File: src/rtl/irq_ctrl.sv
// irq_ctrl: interrupt controller in front of the processor's irq/eoi lines.
// Synchronises up to 32 raw sources, latches them as pending (edge or level
// mode per source), picks one enabled pending source and runs the irq/eoi
// handshake on line 0. PENDING/ENABLE/EDGE/ACTIVE are reachable over the
// sel/ack slave bus.
//
// Optional feature: define IRQ_CTRL_ROUND_ROBIN_EN to replace fixed
// lowest-index priority with round-robin selection starting after the
// most recently serviced source.
//
// Bus handshake: a transfer starts whenever sel_i=1 and ack_o=0; ack_o is
// raised for exactly one cycle on the following edge, with read data valid
// in data_o for that cycle and write data committed on that same edge.
// A master that keeps sel_i high across the ack cycle does not get a
// second ack, because the ack cycle itself blocks a new start.
//
// Interrupt handshake: irq_o[0] is high only in REQ. The processor holds
// eoi_i[0] high while idle, pulls it low to accept, and raises it again
// at end of interrupt.

module irq_ctrl #(
    parameter int NUM_SRC     = 8,
    parameter int SYNC_STAGES = 2
) (
    input  logic               clk,
    input  logic               reset_ni,
    input  logic [NUM_SRC-1:0] src_i,
    output logic [31:0]        irq_o,
    input  logic [31:0]        eoi_i,
    input  logic               sel_i,
    input  logic [3:0]         addr_i,
    input  logic               we_i,
    input  logic [3:0]         wr_mask_i,
    input  logic [31:0]        data_i,
    output logic [31:0]        data_o,
    output logic               ack_o,
    output logic [1:0]         dbg_state
);

    localparam logic [1:0] IDLE    = 2'd0;
    localparam logic [1:0] REQ     = 2'd1;
    localparam logic [1:0] SERVICE = 2'd2;
    localparam logic [1:0] GAP     = 2'd3;

    // Bits at or above NUM_SRC are forced to zero in every register.
    localparam logic [31:0] SRC_MASK = (NUM_SRC >= 32) ? 32'hFFFF_FFFF
                                     : ((32'd1 << NUM_SRC) - 32'd1);

    logic [NUM_SRC-1:0] sync_q [SYNC_STAGES];
    logic [31:0]        s_now;
    logic [31:0]        s_d;
    logic [31:0]        rise;

    logic [31:0] pending_q;
    logic [31:0] enable_q;
    logic [31:0] edge_q;
    logic [31:0] pending_next;
    logic [31:0] req_vec;
    logic [31:0] w1c;
    logic [31:0] svc_clr;
    logic [31:0] byte_mask;
    logic [31:0] rdata;
    logic [31:0] active;

    logic [1:0]  state;
    logic [4:0]  id;
    logic [4:0]  sel_id;
    logic        accept;

    logic        bus_go;
    logic        wr_go;
    logic        rd_go;
    logic [1:0]  word;

    logic        unused_bits;

    assign unused_bits = ^{eoi_i[31:1], addr_i[1:0]};

    assign bus_go    = sel_i & ~ack_o;
    assign wr_go     = bus_go & we_i;
    assign rd_go     = bus_go & ~we_i;
    assign word      = addr_i[3:2];
    assign byte_mask = {{8{wr_mask_i[3]}}, {8{wr_mask_i[2]}},
                        {8{wr_mask_i[1]}}, {8{wr_mask_i[0]}}};

    assign accept    = (state == REQ) && !eoi_i[0];
    assign req_vec   = pending_q & enable_q;
    assign irq_o     = {31'd0, state == REQ};
    assign dbg_state = state;

    // Synchroniser chain for the raw asynchronous sources.
    always_ff @(posedge clk or negedge reset_ni) begin
        if (!reset_ni) begin
            for (int k = 0; k < SYNC_STAGES; k++) begin
                sync_q[k] <= '0;
            end
        end else begin
            sync_q[0] <= src_i;
            for (int k = 1; k < SYNC_STAGES; k++) begin
                sync_q[k] <= sync_q[k-1];
            end
        end
    end

    // Widen the synchronised sources to the 32-bit register layout.
    always_comb begin
        s_now = '0;
        s_now[NUM_SRC-1:0] = sync_q[SYNC_STAGES-1];
    end

    // Delayed copy of the synchronised sources for rising-edge detection.
    always_ff @(posedge clk or negedge reset_ni) begin
        if (!reset_ni) begin
            s_d <= '0;
        end else begin
            s_d <= s_now;
        end
    end

    assign rise = s_now & ~s_d;
    assign w1c  = (wr_go && word == 2'd0) ? (data_i & byte_mask & SRC_MASK) : '0;

    // One-hot clear of the accepted source, applied on SERVICE entry.
    always_comb begin
        svc_clr = '0;
        if (accept) begin
            svc_clr[id] = 1'b1;
        end
    end

    // Edge-mode bits: a new rising edge beats any clear in the same cycle.
    // Level-mode bits simply track the synchronised input.
    assign pending_next = ((edge_q & ((pending_q & ~w1c & ~svc_clr) | rise))
                          | (~edge_q & s_now)) & SRC_MASK;

    // PENDING, ENABLE and EDGE register updates.
    always_ff @(posedge clk or negedge reset_ni) begin
        if (!reset_ni) begin
            pending_q <= '0;
            enable_q  <= '0;
            edge_q    <= '0;
        end else begin
            pending_q <= pending_next;
            if (wr_go && word == 2'd1) begin
                enable_q <= ((enable_q & ~byte_mask) | (data_i & byte_mask)) & SRC_MASK;
            end
            if (wr_go && word == 2'd2) begin
                edge_q <= ((edge_q & ~byte_mask) | (data_i & byte_mask)) & SRC_MASK;
            end
        end
    end

`ifdef IRQ_CTRL_ROUND_ROBIN_EN
    logic [4:0] last_id;
    logic [5:0] rr_idx;
    logic       rr_found;

    // Remember the most recently accepted source as the round-robin origin.
    always_ff @(posedge clk or negedge reset_ni) begin
        if (!reset_ni) begin
            last_id <= '0;
        end else if (accept) begin
            last_id <= id;
        end
    end

    // Round-robin pick: first request searching upward from last_id+1, wrapping.
    always_comb begin
        sel_id   = '0;
        rr_idx   = '0;
        rr_found = 1'b0;
        for (int k = 1; k <= NUM_SRC; k++) begin
            rr_idx = 6'(last_id) + 6'(k);
            if (rr_idx >= 6'(NUM_SRC)) begin
                rr_idx = rr_idx - 6'(NUM_SRC);
            end
            if (!rr_found && req_vec[rr_idx[4:0]]) begin
                rr_found = 1'b1;
                sel_id   = rr_idx[4:0];
            end
        end
    end
`else
    // Fixed priority pick: the lowest requesting index wins.
    always_comb begin
        sel_id = '0;
        for (int k = NUM_SRC - 1; k >= 0; k--) begin
            if (req_vec[k]) begin
                sel_id = 5'(k);
            end
        end
    end
`endif

    // Request FSM driving the irq/eoi handshake on line 0.
    always_ff @(posedge clk or negedge reset_ni) begin
        if (!reset_ni) begin
            state <= IDLE;
            id    <= '0;
        end else begin
            case (state)
                IDLE: begin
                    if (|req_vec) begin
                        id    <= sel_id;
                        state <= REQ;
                    end
                end
                REQ: begin
                    if (!eoi_i[0]) begin
                        state <= SERVICE;
                    end else if (!req_vec[id]) begin
                        state <= IDLE;
                    end
                end
                SERVICE: begin
                    if (eoi_i[0]) begin
                        state <= GAP;
                    end
                end
                GAP: begin
                    state <= IDLE;
                end
                default: begin
                    state <= IDLE;
                end
            endcase
        end
    end

    assign active = {(state != IDLE), 26'd0, ((state != IDLE) ? id : 5'd0)};

    // Read multiplexer over the four register words.
    always_comb begin
        rdata = '0;
        case (word)
            2'd0: rdata = pending_q;
            2'd1: rdata = enable_q;
            2'd2: rdata = edge_q;
            2'd3: rdata = active;
            default: rdata = '0;
        endcase
    end

    // Bus acknowledge and registered read data.
    always_ff @(posedge clk or negedge reset_ni) begin
        if (!reset_ni) begin
            ack_o  <= 1'b0;
            data_o <= '0;
        end else begin
            ack_o  <= bus_go;
            data_o <= rd_go ? rdata : '0;
        end
    end

endmodule

File: config.mk
export PLATFORM = ihp-sg13g2
export DESIGN_NAME = irq_ctrl
export DESIGN_NICKNAME = d
export VERILOG_FILES = /design/src/rtl/irq_ctrl.sv
export SDC_FILE = /design/constraint.sdc
export NUM_CORES = 1
export LEC_CHECK = 0
export BUFFER_PORTS_ARGS = -buffer_cell sg13g2_buf_2
export CAP_MARGIN = 20
export CELL_PAD_IN_SITES_DETAIL_PLACEMENT = 2
export CELL_PAD_IN_SITES_GLOBAL_PLACEMENT = 2
export CORE_MARGIN = 25
export CORE_UTILIZATION = 32
export DETAILED_ROUTE_END_ITERATION = 10
export PLACE_DENSITY_LB_ADDON = 0.1
export SLEW_MARGIN = 20
export SYNTH_ARGS = -nofsm -noshare
export SYNTH_HDL_FRONTEND = slang
export SYNTH_SLANG_ARGS = --single-unit
export TNS_END_PERCENT = 50
File: constraint.sdc
create_clock -name clk -period 1.9 [get_ports clk]
set_input_delay 0.19 -clock clk [delete_from_list [all_inputs] [get_ports clk]]
set_output_delay 0.19 -clock clk [all_outputs]
set_load 0.02 [all_outputs]
# == Word-level counts from Yosys, hierarchy flattened ==
# Cells that the tools add are included.
# totals
inputBits,84
word_cells,78
output_inout_bits,67
reg_bits,88
# classes
n_eq_ne,9
magnitude_cmp,2
bitwise,23
reduce_logical,12
mux,22
# op_table
cell,count
$pmux 32 s4,1
$and 8x8->8,9
$not 8->8,5
$mux 32,1
$or 8x8->8,4
$reduce_or 32->1,1
$mux 3,8
$mux 8,2
$eq 2x2->1 const B,4
$mux 2,4
$pmux 2 s4,1
$lt 5x6->1 const B,1
$bmux 1 s5,1
$demux 1 s5,1
$ge 5x1->1 const B,1
$logic_and 1x1->1,5
$mux 5,1
$eq 2x1->1 const B,2
$logic_not 2->1,2
$ne 2x2->1 const B,2
$and 1x1->1,3
$ne 3x3->1 const B,1
$reduce_and 3->1,1
$mux 1,2
4 further kinds,5

# == Logic depth before layout (Yosys ltp) ==
# Gate-level depths: netlist (run 1).
# logic_depth
ltp_word,11
mapped_depth,5
ltp_nobuf,4

# == Least setup slack after synthesis (run 1) ==
# No wires, ideal clock.
# synth_timing
kind,register -> register
startpoint,register ack_o
endpoint,register edge_q[0]
required_time_ns,1.778
period_less_slack_ns,1.057
path_stages_with_launch,4
setup_time_ns,0.122
n_path_buf,0
t_arrival_ns,0.935
setup_slack_ns,0.843
cell_sequence,dfrbpq_1 nand2b_2 nor4_2 mux2_1
# synth_between
elab_chain_len,4
# synth_rtl
item,line,text
start: declaration,36,"output logic ack_o,"
start signal: assignment,250,ack_o <= bus_go;
$not 1->1,79,assign bus_go = sel_i & ~ack_o;
$and 1x1->1,79,
$and 1x1->1,80,assign wr_go = bus_go & we_i;
$logic_and 1x1->1,147,if (wr_go && word == 2'd2) begin
end signal: assignment,148,edge_q <= ((edge_q & ~byte_mask) | (data_i & byte_mask)) & SRC_MASK;
end: declaration,56,logic [31:0] edge_q;
# Every way passes these cells.
# A chain may end at the register's enable or synchronous reset.

# == Worst setup path in the final report (run 1) ==
# layout_timing
startpoint,"register state[1], in the netlist dbg_state[1]"
endpoint,register pending_q[4]
# layout_between
elab_chain_len,8
# layout_rtl
item,line,text
start: declaration,65,logic [1:0] state;
start signal: assignment,198,state <= IDLE;
start signal: assignment,205,state <= REQ;
start signal: assignment,210,state <= SERVICE;
$eq 2x1->1,86,assign accept = (state == REQ) && !eoi_i[0];
$logic_and 1x1->1,86,
$mux 8,126,if (accept) begin
$not 8->8,133,assign pending_next = ((edge_q & ((pending_q & ~w1c & ~svc_clr) | rise))
$and 8x8->8,133,
$or 8x8->8,133,
$and 8x8->8,133,
$or 8x8->8,134,| (~edge_q & s_now)) & SRC_MASK;
net pending_next[4],57,logic [31:0] pending_next;
end signal: assignment,143,pending_q <= pending_next;
end: declaration,54,logic [31:0] pending_q;
# The timed path passes the listed nets, and every way through them passes these cells.

==> results of run 1 <==
[power groups by stage]
| stage | Combinational, mW | Sequential, mW | Clock [mW] |
|---|---|---|---|
| final | 0.576 | 2.15 | 0.999 |
| after global placement | 0.558 | 2.16 | 0 |
| after CTS | 0.577 | 2.15 | 1.03 |
| after global routing | 0.644 | 2.17 | 1.09 |
| after floorplan | 0.399 | 2.14 | 0 |
| after detailed placement | 0.564 | 2.16 | 0 |
[synthesized netlist by cell type, types with 4 or more instances]
cell type	count	area, um2
sg13g2_mux4_1	4	152
sg13g2_mux2_1	21	381
sg13g2_nor2_1	14	102
sg13g2_nand2_1	30	218
sg13g2_a21o_1	9	114
sg13g2_buf_1	54	392
sg13g2_o21ai_1	8	72.6
sg13g2_inv_1	8	43.5
sg13g2_a221oi_1	8	116
sg13g2_nand4_1	4	43.5
sg13g2_dfrbpq_1	63	3090
sg13g2_a22oi_1	12	130
[cell type report]
type / instances / area share
Clock buffer: 17 / 0.0643
Inverter: 9 / 0.00893
Sequential cell: 63 / 0.506
Timing Repair Buffer: 62 / 0.0964
Clock inverter: 1 / 0.000893
Multi-Input combinational cell: 131 / 0.259
Tie cell: 54 / 0.0643
[worst max-delay path, cell delays in order (launching register included)]
cell and delay, ps:
sg13g2_dfrbpq_1 220, sg13g2_nand2b_1 180, sg13g2_nor3_1 430, sg13g2_a221oi_1 180, sg13g2_a21o_1 140
[cells by family (layout without fill, tap and decap cells)]
| logic type | Yosys count | in the layout | share of synthesized area |
|---|---|---|---|
| simple gates | 68 | 68 | 0.117 |
| mux | 25 | 25 | 0.103 |
| other cells | 1 | 54 | 0.00141 |
| compound gates | 38 | 38 | 0.0858 |
| flops | 63 | 63 | 0.599 |
| buf+inv | 65 | 89 | 0.0940 |
[per-stage QoR]
step	utilization	hold slack (ps)	power [mW]	instance area (um2)	worst slack (ps)
floorplan	-	184	2.54	5540	843
global placement	0.354	184	2.72	5570	646
detailed placement	0.354	186	2.73	5570	649
CTS	0.387	28.5	3.75	6100	637
global route	0.387	8.59	3.90	6100	533
finish	0.387	41.2	3.72	6100	624
[flip-flops by register name, summed over array words and instances, names as in the netlist, 3 cells and up]
| register | flops |
|---|---|
| data_o | 9 |
| edge_q | 8 |
| enable_q | 8 |
| pending_q | 8 |
| s_d | 8 |
| s_now | 8 |
| sync_q | 8 |
| id | 3 |
[what timing repair did]
| action | 4_1_cts | 5_1_grt |
|---|---|---|
| hold endpoints to repair | 8 | 0 |
| setup buffers | 0 | 0 |
| hold buffers | 8 | 0 |
[how the worst max path moves through the flow]
stage / end / from / cells after the start / slack, ps
after global placement: pending_q[6] / we_i / 5 / 650
after floorplan: edge_q[0] / ack_o / 3 / 840
after CTS: pending_q[4] / dbg_state[1] / 4 / 640
final: pending_q[4] / dbg_state[1] / 4 / 620
after global routing: pending_q[1] / dbg_state[1] / 4 / 530
after detailed placement: pending_q[0] / dbg_state[1] / 4 / 650
[metal layers]
layer / GRT usage / wire length, um / up-vias
Metal2: 0.116 / 5600 / 855
Metal5: 0 / 0 / -
Metal1: - / - / 1010
Metal3: 0.0829 / 5310 / 6
Metal4: 0 / 30 / 0
==> key figures, run 1 <==
Status
  • Run status: complete, but fails checks
  • Violated checks: fanout limit

Min path
  • Worst hold stages: 2
  • Worst Hold Endpoint: dbg_state[1]
  • Start point of the worst min-delay path: eoi_i[0]
  • Worst hold path type: in2reg

GRT
  • Maximum number of pins on one net before global-route repair: 17
  • Global-route wire length before repair: 16.3 mm
  • Number of global-route vias before repair: between 2,000 and 2,500
  • Total congestion overflow: 0
  • Initial antenna violation count: 0
  • Aggregate global-route resource usage: 0.0489

Flow run
  • Total of max-cap violations: 0

Route
  • Number of remaining DRC errors: 0
  • Total routed wirelength: around 11 mm
  • Vias per inst: 5.55
  • Count of nets left with antenna violations after detail routing: 0
  • WL per Instance: between 30 and 40 um
  • Total number of vias: between 1,500 and 2,000
  • Initial drt markers: 85
  • Detailed-routing iteration count for the pre-antenna-repair pass: 4

STA
  • Worst-case clock skew: 10.5 ps
  • Unrepaired setup endpoints after global routing: false
  • Max Freq: 784 MHz
  • Least-Margin Pin Slew: around 500 ps
  • Final setup violating endpoints: 0
  • Min cycle time layout: about 1300 ps
  • Pins over their fanout limit: 1
  • Max-Slew Margin vs Limit: 0.802
  • Sum of negative setup slack: 0 ps
  • Hold violation count in the final report: 0
  • Final number of max-transition violations: 0
  • Portion of the clock cycle consumed by the worst path in the final layout: 0.671

Finish
  • Antenna diode count: 0
  • Layout area overhead: 18.2%
  • Top library cells by usage in the layout, fill and taps aside: sg13g2_dfrbpq_1, sg13g2_tielo, sg13g2_buf_2
  • Total area of multi-input combinational cells: between 1500 and 2000 um2
  • Commonest non-fill, non-tap cell in the layout: sg13g2_dfrbpq_1
  • Fill cells: 1,044
  • Final layout net count: ~420
  • Seq. cell area: about 3100 um2
  • Fraction of layout instances using a drive strength above 1: 0.175
  • Final standard cell count with taps included and fillers excluded: roughly 340

Critical path
  • Peak fanout along the critical path: 6
  • R2r endpoint: pending_q[4]
  • Worst Reg-to-Reg Cells: 4
  • Required time of the critical path: about 2100 ps
  • Crit end category: flip-flop
  • Setup slack of the worst register-to-register path: 620 ps
  • Source of the worst register-to-register timing path: dbg_state[1]
  • Data arrival time of the critical path: 1490 ps
  • Setup crit start kind: flip-flop
  • Setup CP Type: reg2reg

Floorplan
  • N_taps: 0
  • Placement row count: 33
  • Core area: ~16,000 um2
  • Io pins: 151
  • Chip Width: 177 um
  • Initial core utilization: 0.327
  • Die Outline Area: 31,300 um2
  • Die Height: 177 um

Clock network
  • Clock latency on the worst-skew pair: ~340 ps
  • Longest Clk Path Bufs: 2
  • Cell at the root of the clock tree: sg13g2_buf_4
  • CTS tree: done
  • Total CTS buffers: 17
  • Sink count of the clock tree: 63
  • Resized cells post-CTS: 0
  • H-tree depth: 4
  • Clock-pin slew of the registers on the worst-case setup and hold paths: about 30 ps

Power
  • Worst IR drop on VDD: 6.42 mV
  • Power density normalized to cell area: just over 600 nW/um2
  • Clock share of power: 0.268
  • Int Power: between 2 and 3 mW
  • P_leak: around 620 nW
  • Switch Pwr: 816 uW
  • Fraction of power consumed by combinational cells: 0.155
  • Sequential Power Share: 0.577
  • Switching part of the total: 0.219

Synthesis
  • Synthesized instance count: 260
  • Synth Register Bits: 63
  • Synth warnings: 1
  • Post-synthesis instance area: 5160 um2
  • Sequential area share after synthesis: 0.599
  • Number of different library cells in the post-synthesis netlist: 28
  • Mean instance size in the synthesized netlist: ~20 um2
  • Most frequently used flop master after synthesis: sg13g2_dfrbpq_1

Place
  • Half-perimeter wire length after placement: 8.81 mm
  • Final weighted congestion in routability-driven placement: about 0.52
  • Number of I/O port buffers: 36
  • Dpl cells: approximately 310
No activity file was read; power rests on OpenSTA's default activity.
==> run 2: changes to the inputs <==
Settings changed: ABC_AREA from default to 1, CORE_UTILIZATION 32 to 26.
Clock period 1.9 ns to 1.1 ns, I/O delays scaled along.
==> run 2 against run 1 <==
  * The flow still finishes with violations (fanout limit)
  * Global-route usage fell by 0.23 points
  * Area after synthesis rose by 1.2%
  * Clock power rose to 3.0 times the previous value
  * Register-to-register slack got worse by 530 ps
  * Critical path depth rose by 4
  * Sequential cell count did not move
  * Critical path type is now in2reg
  * Largest cell class unchanged
==> key figures, run 2 <==
Clock network
  • Clock-pin slew of the registers on the worst-case setup and hold paths: 30 ps (about the same)
  • Total CTS buffers: 17 (unchanged)
  • Cell at the root of the clock tree: sg13g2_buf_8 (was sg13g2_buf_4)
  • Longest Clk Path Bufs: 2 (unchanged)
  • Clock latency on the worst-skew pair: 300 ps (was 340 ps)
  • CTS tree: done (unchanged)
  • H-tree depth: 4 (unchanged)
  • Sink count of the clock tree: 63 (unchanged)

STA
  • Worst-case clock skew: 8.90 ps (was 10.5 ps)
  • Pins over their fanout limit: 1 (unchanged)
  • Final setup slack of the worst path: 93.3 ps (was 624 ps)
  • Min cycle time layout: about 1000 ps
  • Max-Slew Margin vs Limit: 0.909 (was 0.802)
  • Final setup violating endpoints: 0 (unchanged)
  • Least-Margin Pin Slew: 229 ps (was 497 ps)
  • Sum of negative setup slack: 0 ps (unchanged)
  • Portion of the clock cycle consumed by the worst path in the final layout: 0.915
  • Max Freq: slightly below 1000 MHz
  • Final number of max-transition violations: 0 (unchanged)
  • Hold violation count in the final report: 0 (unchanged)

Finish
  • Seq. cell area: 3090 um2 (about the same)
  • Commonest non-fill, non-tap cell in the layout: sg13g2_nand2_1 (was sg13g2_dfrbpq_1)
  • Antenna diode count: 0 (unchanged)
  • Register bank with the most flops: data_o (unchanged)
  • Post-route design area: 6660 um2 (was 6100 um2)
  • Total area of multi-input combinational cells: 1550 um2 (was 1580 um2)
  • Layout area overhead: 27.7% (was 18.2%)
  • Final layout net count: 501 (was 422)
  • Fraction of layout instances using a drive strength above 1: 0.188 (was 0.175)
  • Top library cells by usage in the layout, fill and taps aside: sg13g2_nand2_1, sg13g2_dfrbpq_1, sg13g2_tielo (was sg13g2_dfrbpq_1, sg13g2_tielo, sg13g2_buf_2)
  • Flip-flop count of the largest register after layout: 9 (unchanged)
  • Final standard cell count with taps included and fillers excluded: 416 (was 337)
  • Fin util: 0.338 (was 0.387)
  • Fill cells: 1,363 (was 1,044)

Critical path
  • Kind of cell with the highest combined delay on the critical path: simple AND/OR/NAND/NOR gates (unchanged)
  • Required time of the critical path: 1270 ps (was 2110 ps)
  • Data arrival time of the critical path: 1180 ps (was 1490 ps)
  • CP max stage cell: sg13g2_dlygate4sd3_1 (was sg13g2_nor3_1)
  • Cell depth of the worst setup path: 8 (was 4)
  • Longest individual stage delay on the worst path: 340 ps (was 430 ps)
  • Peak fanout along the critical path: 8 (was 6)
  • Setup crit start kind: input pin (was flip-flop)
  • Cells along the critical path: dlygate4sd3_1 -> buf_2 -> inv_4 -> nor2_2 -> and3_2 -> nand2_2 -> o21ai_1 -> nand2_1 (was nand2b_1 -> nor3_1 -> a221oi_1 -> a21o_1)
  • Worst Reg-to-Reg Cells: 8 (was 4)
  • Crit end category: flip-flop (unchanged)
  • Worst path buffer plus inverter count: 3 (was 0)
  • Setup CP Type: in2reg (was reg2reg)

Place
  • Final weighted congestion in routability-driven placement: 0.520 (was 0.517)
  • Worst slack at placement: 78.0 ps (was 649 ps)
  • Placed inst area: 5690 um2 (was 5570 um2)
  • Number of I/O port buffers: 36 (unchanged)
  • Half-perimeter wire length after placement: 9.71 mm (was 8.81 mm)
  • Dpl cells: 386 (was 311)

Status
  • Run status: complete, but fails checks (unchanged)
  • Violated checks: fanout limit (unchanged)

GRT
  • Global-route wire length before repair: 18.0 mm (was 16.3 mm)
  • Initial antenna violation count: 0 (unchanged)
  • Number of global-route vias before repair: 2,539 (was 2,155)
  • Aggregate global-route resource usage: 0.0466 (was 0.0489)
  • Maximum number of pins on one net before global-route repair: 17 (unchanged)
  • Total congestion overflow: 0 (unchanged)

Min path
  • Worst hold stages: 3 (was 2)
  • Worst hold path type: in2reg (unchanged)

Synthesis
  • Post-synthesis instance area: 5220 um2 (was 5160 um2)
  • Largest cells by area after synthesis: sg13g2_dfrbpq_1, sg13g2_nand2_1, sg13g2_buf_1, sg13g2_o21ai_1, sg13g2_inv_1 (was sg13g2_dfrbpq_1, sg13g2_buf_1, sg13g2_mux2_1, sg13g2_nand2_1, sg13g2_mux4_1)
  • Fraction of post-synthesis cell area in the top cell type by area: 0.591 (was 0.599)
  • Most frequent cells after synthesis: sg13g2_nand2_1, sg13g2_dfrbpq_1, sg13g2_buf_1 (was sg13g2_dfrbpq_1, sg13g2_buf_1, sg13g2_nand2_1)
  • Synth Register Bits: 63 (unchanged)
  • Most frequently used flop master after synthesis: sg13g2_dfrbpq_1 (unchanged)
  • Mean instance size in the synthesized netlist: 15.9 um2 (was 19.8 um2)
  • Sequential area share after synthesis: 0.591 (was 0.599)
  • Synth warnings: 1 (unchanged)
  • Post-synthesis cell type with the largest combined area: sg13g2_dfrbpq_1 (unchanged)
  • Synthesized instance count: 329 (was 260)
  • Number of different library cells in the post-synthesis netlist: 24 (was 28)
  • Cell with the most instances after synthesis: sg13g2_nand2_1 (was sg13g2_dfrbpq_1)

Power
  • P_leak: 844 nW (was 624 nW)
  • Fraction of power consumed by combinational cells: 0.115 (was 0.155)
  • Sequential Power Share: 0.486 (was 0.577)
  • Switch Pwr: 1.54 mW (was 816 uW)
  • Int Power: 5.94 mW (was 2.91 mW)
  • Power density normalized to cell area: 1120 nW/um2 (was 610 nW/um2)
  • Clock share of power: 0.399 (was 0.268)
  • Worst IR drop on VDD: 31.7 mV (was 6.42 mV)
  • Switching part of the total: 0.206 (was 0.219)

Route
  • Total number of vias: 2,190 (was 1,871)
  • Total routed wirelength: 12.1 mm (was 10.9 mm)
  • Vias per inst: 5.26 (was 5.55)
  • Metal4 wire len: 11 um (was 30 um)
  • Length of routed Metal3 wiring: 5.84 mm (was 5.31 mm)
  • WL per Instance: 29.2 um (was 32.5 um)
  • Routed length on Metal2: 6.29 mm (was 5.60 mm)
  • Number of remaining DRC errors: 0 (unchanged)
  • Initial drt markers: 61 (was 85)
  • Count of nets left with antenna violations after detail routing: 0 (unchanged)
  • Detailed-routing iteration count for the pre-antenna-repair pass: 4 (unchanged)

Floorplan
  • Placement row count: 37 (was 33)
  • Initial core utilization: 0.264 (was 0.327)
  • N_taps: 0 (unchanged)
  • Io pins: 151 (unchanged)
  • Die Height: 192 um (was 177 um)
  • Core area: 19,700 um2 (was 15,700 um2)
  • Die Outline Area: 36,700 um2 (was 31,300 um2)
  • Chip Width: 192 um (was 177 um)

Flow run
  • Total of max-cap violations: 0 (unchanged)
## run 2: cell count changes after synthesis, sizes merged, moves of 6 or more
cell	delta
a21oi	+8
mux2	-21
o21ai	+22
nor2	+6
a21o	-8
a22oi	-8
nor3	+6
inv	+18
nand3	+9
nand2	+55
## run 2: cells by family after synthesis
group | Yosys count | share of synthesized area
and+or+nand+nor | 134 | 0.203
AOI/OAI and AO/OA | 48 | 0.0897
DFF | 63 | 0.591
other | 1 | 0.00139
buffers and inverters | 83 | 0.115
## run 2: power groups by stage
stage / Sequential (mW) / Combinational [mW] / Clock, mW
2_1_floorplan: 3.63 / 0.547 / 0
3_3_place_gp: 3.66 / 0.810 / 0
3_5_place_dp: 3.66 / 0.826 / 0
4_1_cts: 3.64 / 0.848 / 3.05
5_1_grt: 3.68 / 0.983 / 3.15
6_report: 3.64 / 0.858 / 2.98
## run 2: final cells by class
cell class,instances,area share
sequential,63,0.463
multi-input combinational,182,0.233
clock buffer,17,0.112
timing repair buffer,72,0.108
tie,54,0.0588
inverter,27,0.0240
clock inverter,1,0.000817
## run 2: timing repair
action | 4_1_cts | 5_1_grt
setup endpoints to repair | 0 | 3
endpoints found under the hold margin | 10 | 3
hold buffers | 10 | 2
setup buffers | 0 | 0
resized for setup | 0 | 4
## run 2: routing by layer
layer	part of all wire	vias up	track usage
Metal4	0.00091	0	0
Metal3	0.48	6	0.0796
Metal2	0.52	1005	0.110
Metal5	0	-	0
Metal1	-	1179	-
## run 2: path summary, 6_finish.rpt
check / endpoint / startpoint / slack, ps
hold reg to reg: s_now[0] / sync_q[8] / 190
max in group asynchronous: edge_q[0] / reset_ni / 310
hold / removal: edge_q[0] / data_i[0] / 30
min in group asynchronous: s_now[7] / reset_ni / 380
setup / recovery: pending_q[4] / sel_i / 90
setup reg to reg: dbg_state[0] / id[0] / 90
## run 2: through the flow
stage,power [mW],hold WS [ps]
2_1_floorplan,4.17,142
3_3_place_gp,4.47,184
3_5_place_dp,4.48,185
4_1_cts,7.53,3.89
5_1_grt,7.81,5.85
6_report,7.48,30.2
## run 2: tightest hold or removal path, stage by stage
cell            delay, ps
sg13g2_buf_2           60
sg13g2_inv_1           60
sg13g2_o21ai_1         60
==> run 3: changes to the inputs <==
Settings changed: CELL_PAD_IN_SITES_DETAIL_PLACEMENT 2 to default, CELL_PAD_IN_SITES_GLOBAL_PLACEMENT 2 to default, CORE_UTILIZATION 26 to 43, GPL_TIMING_DRIVEN from default to 0, PLACE_DENSITY from default to 0.78, PLACE_DENSITY_LB_ADDON 0.1 to default.
Clock period 1.1 ns to 0.9 ns, I/O delays scaled along.
==> run 3 against run 2 <==
  * The run ends with fanout limit, setup timing unresolved
  * Via count up 14%
  * Register-to-register slack lost 110 ps
  * Clock-buffer cell count unchanged
  * Sequential power grew 23%
  * Worst hold slack lost 6.0 ps
  * Wire length fell by 6.5%
  * Critical path depth fell by 2
  * Largest cell class unchanged
  * Largest power group unchanged
==> key figures, run 3 (synthesis results as in run 2) <==
STA
  • Sum of negative setup slack: -40.8 ps (was 0 ps)
  • Fin Hold WS: 24.2 ps (was 30.2 ps)
  • Final setup slack of the worst path: -14.3 ps (was 93.3 ps)
  • Portion of the clock cycle consumed by the worst path in the final layout: 1.02
  • Pins over their fanout limit: 1 (unchanged)
  • Final setup violating endpoints: 6 (was 0)
  • Min cycle time layout: between 900 and 1000 ps
  • Hold violation count in the final report: 0 (unchanged)
  • Max Freq: between 1000 and 1500 MHz
  • Worst-case clock skew: 9.23 ps (was 8.90 ps)
  • Max-Slew Margin vs Limit: 0.904 (was 0.909)
  • Final number of max-transition violations: 0 (unchanged)
  • Unrepaired setup endpoints after global routing: true
  • Least-Margin Pin Slew: 241 ps (was 229 ps)

GRT
  • Global-route wire length before repair: 16.9 mm (was 18.0 mm)
  • Aggregate global-route resource usage: 0.0601 (was 0.0466)
  • Total congestion overflow: 0 (unchanged)
  • Initial antenna violation count: 0 (unchanged)
  • Number of global-route vias before repair: 2,521 (was 2,539)
  • Maximum number of pins on one net before global-route repair: 17 (unchanged)

Place
  • Final weighted congestion in routability-driven placement: 0.557 (was 0.520)
  • Half-perimeter wire length after placement: 8.40 mm (was 9.71 mm)
  • Placed inst area: 6050 um2 (was 5690 um2)
  • Worst slack at placement: -338 ps (was 78.0 ps)
  • Number of I/O port buffers: 36 (unchanged)

Critical path
  • Setup crit start kind: flip-flop (was input pin)
  • Setup CP Type: reg2reg (was in2reg)
  • Library cell appearing most often on the critical path: sg13g2_buf_8
  • Peak fanout along the critical path: 3 (was 8)
  • Crit end category: flip-flop (unchanged)
  • Worst path buffer plus inverter count: 2 (was 3)
  • Data arrival time of the critical path: 1110 ps (was 1180 ps)
  • CP max stage cell: sg13g2_dfrbpq_2 (was sg13g2_dlygate4sd3_1)
  • Longest individual stage delay on the worst path: 190 ps (was 340 ps)
  • Cells along the critical path: nor2_2 -> and3_2 -> nand2_2 -> buf_8 -> buf_8 -> o21ai_1 (was dlygate4sd3_1 -> buf_2 -> inv_4 -> nor2_2 -> and3_2 -> nand2_2 -> o21ai_1 -> nand2_1)
  • Kind of cell with the highest combined delay on the critical path: simple AND/OR/NAND/NOR gates (unchanged)
  • Required time of the critical path: 1090 ps (was 1270 ps)

Finish
  • Top library cells by usage in the layout, fill and taps aside: sg13g2_buf_1, sg13g2_nand2_1, sg13g2_dfrbpq_1 (was sg13g2_nand2_1, sg13g2_dfrbpq_1, sg13g2_tielo)
  • Commonest non-fill, non-tap cell in the layout: sg13g2_buf_1 (was sg13g2_nand2_1)
  • Antenna diode count: 0 (unchanged)
  • Layout area overhead: 36.0% (was 27.7%)
  • Final layout net count: 567 (was 501)
  • Fill cells: 580 (was 1,363)
  • Fraction of layout instances using a drive strength above 1: 0.216 (was 0.188)
  • Register bank with the most flops: data_o (unchanged)
  • Post-route design area: 7100 um2 (was 6660 um2)
  • Flip-flop count of the largest register after layout: 9 (unchanged)

Clock network
  • Sink count of the clock tree: 63 (unchanged)
  • Clock-pin slew of the registers on the worst-case setup and hold paths: 30 ps (about the same)
  • Total CTS buffers: 17 (unchanged)
  • Cell at the root of the clock tree: sg13g2_buf_4 (was sg13g2_buf_8)
  • Clock latency on the worst-skew pair: 330 ps (was 300 ps)
  • Longest Clk Path Bufs: 2 (unchanged)
  • CTS tree: done (unchanged)
  • H-tree depth: 4 (unchanged)

Route
  • Length of routed Metal3 wiring: 5.10 mm (was 5.84 mm)
  • Routed length on Metal2: 5.58 mm (was 6.29 mm)
  • Total routed wirelength: 11.4 mm (was 12.1 mm)
  • Number of remaining DRC errors: 0 (unchanged)
  • Metal4 wire len: 670 um (was 11 um)
  • Count of nets left with antenna violations after detail routing: 0 (unchanged)
  • Initial drt markers: 145 (was 61)
  • Total number of vias: 2,486 (was 2,190)
  • Vias per inst: 5.16 (was 5.26)
  • WL per Instance: 23.6 um (was 29.2 um)
  • Detailed-routing iteration count for the pre-antenna-repair pass: 4 (unchanged)

Floorplan
  • Core area: 11,600 um2 (was 19,700 um2)
  • Initial core utilization: 0.451 (was 0.264)
  • Chip Width: 160 um (was 192 um)
  • N_taps: 0 (unchanged)
  • Io pins: 151 (unchanged)
  • Placement row count: 28 (was 37)
  • Die Outline Area: 25,700 um2 (was 36,700 um2)
  • Die Height: 160 um (was 192 um)

Power
  • Worst IR drop on VDD: 11.6 mV (was 31.7 mV)
  • Switching part of the total: 0.219 (was 0.206)
  • P_leak: 333 nW (was 844 nW)
  • Power density normalized to cell area: 1090 nW/um2 (was 1120 nW/um2)
  • Int Power: 6.07 mW (was 5.94 mW)
  • Fraction of power consumed by combinational cells: 0.157 (was 0.115)
  • Sequential Power Share: 0.578 (was 0.486)
  • Clock share of power: 0.265 (was 0.399)
  • Switch Pwr: 1.70 mW (was 1.54 mW)

Flow run
  • Total of max-cap violations: 0 (unchanged)

Status
  • Run status: complete, but fails checks (unchanged)
  • Violated checks: fanout limit, setup timing (was fanout limit)

Min path
  • Worst hold path type: in2reg (unchanged)
run 3: cell type report:
| cell class | instances | area (um2) | area share |
|---|---|---|---|
| clock buffer | 17 | 392 | 0.0552 |
| timing repair buffer | 82 | 985 | 0.139 |
| tie | 54 | 392 | 0.0552 |
| multi-input combinational | 182 | 1610 | 0.227 |
| clock inverter | 1 | 5.44 | 0.000767 |
| inverter | 27 | 174 | 0.0245 |
| sequential | 63 | 3100 | 0.436 |
| buffer | 56 | 439 | 0.0618 |
run 3: final timing paths:
| kind | start | end | slack, ps | depth (start not counted) |
|---|---|---|---|---|
| max in group asynchronous | reset_ni | enable_q[4] | 280 | 4 |
| worst min register to register | sync_q[10] | s_now[2] | 190 | 0 |
| worst min-delay path | addr_i[3] | data_o[31] | 20 | 4 |
| worst max-delay path | ack_o | edge_q[7] | -10 | 6 |
| min in group asynchronous | reset_ni | s_d[2] | 70 | 2 |
| worst max register to register | ack_o | edge_q[7] | -10 | 6 |
run 3: worst register-to-register path, stage by stage (launching register included):
cell and delay, ps:
sg13g2_dfrbpq_2 190, sg13g2_nor2_2 60, sg13g2_and3_2 170, sg13g2_nand2_2 90, sg13g2_buf_8 110, sg13g2_buf_8 70
sg13g2_o21ai_1 80
run 3: power by group through the flow:
stage,sequential (mW),clock (mW),combinational [mW]
4_1_cts,4.45,2.11,1.07
3_3_place_gp,4.44,0,0.928
2_1_floorplan,4.43,0,0.669
3_5_place_dp,4.46,0,0.986
6_report,4.49,2.06,1.22
5_1_grt,4.52,2.22,1.35
run 3: layer usage:
layer,part of all wire,GRT usage
Metal5,0,0
Metal2,0.49,0.149
Metal4,0.059,0
Metal3,0.45,0.0971
run 3: metrics by stage:
stage / util / instances / total power, mW
2_1_floorplan: - / 382 / 5.10
3_3_place_gp: 0.512 / 418 / 5.37
3_5_place_dp: 0.522 / 434 / 5.44
4_1_cts: 0.595 / 476 / 7.63
5_1_grt: 0.613 / 482 / 8.10
6_report: 0.613 / 482 / 7.77
run 3: repair_timing:
action	4_1_cts	5_1_grt
endpoints found under the hold margin	27	0
setup buffers	4	6
pin swaps	4	8
setup endpoints to repair	27	33
hold buffers	20	0
resized for setup	17	31
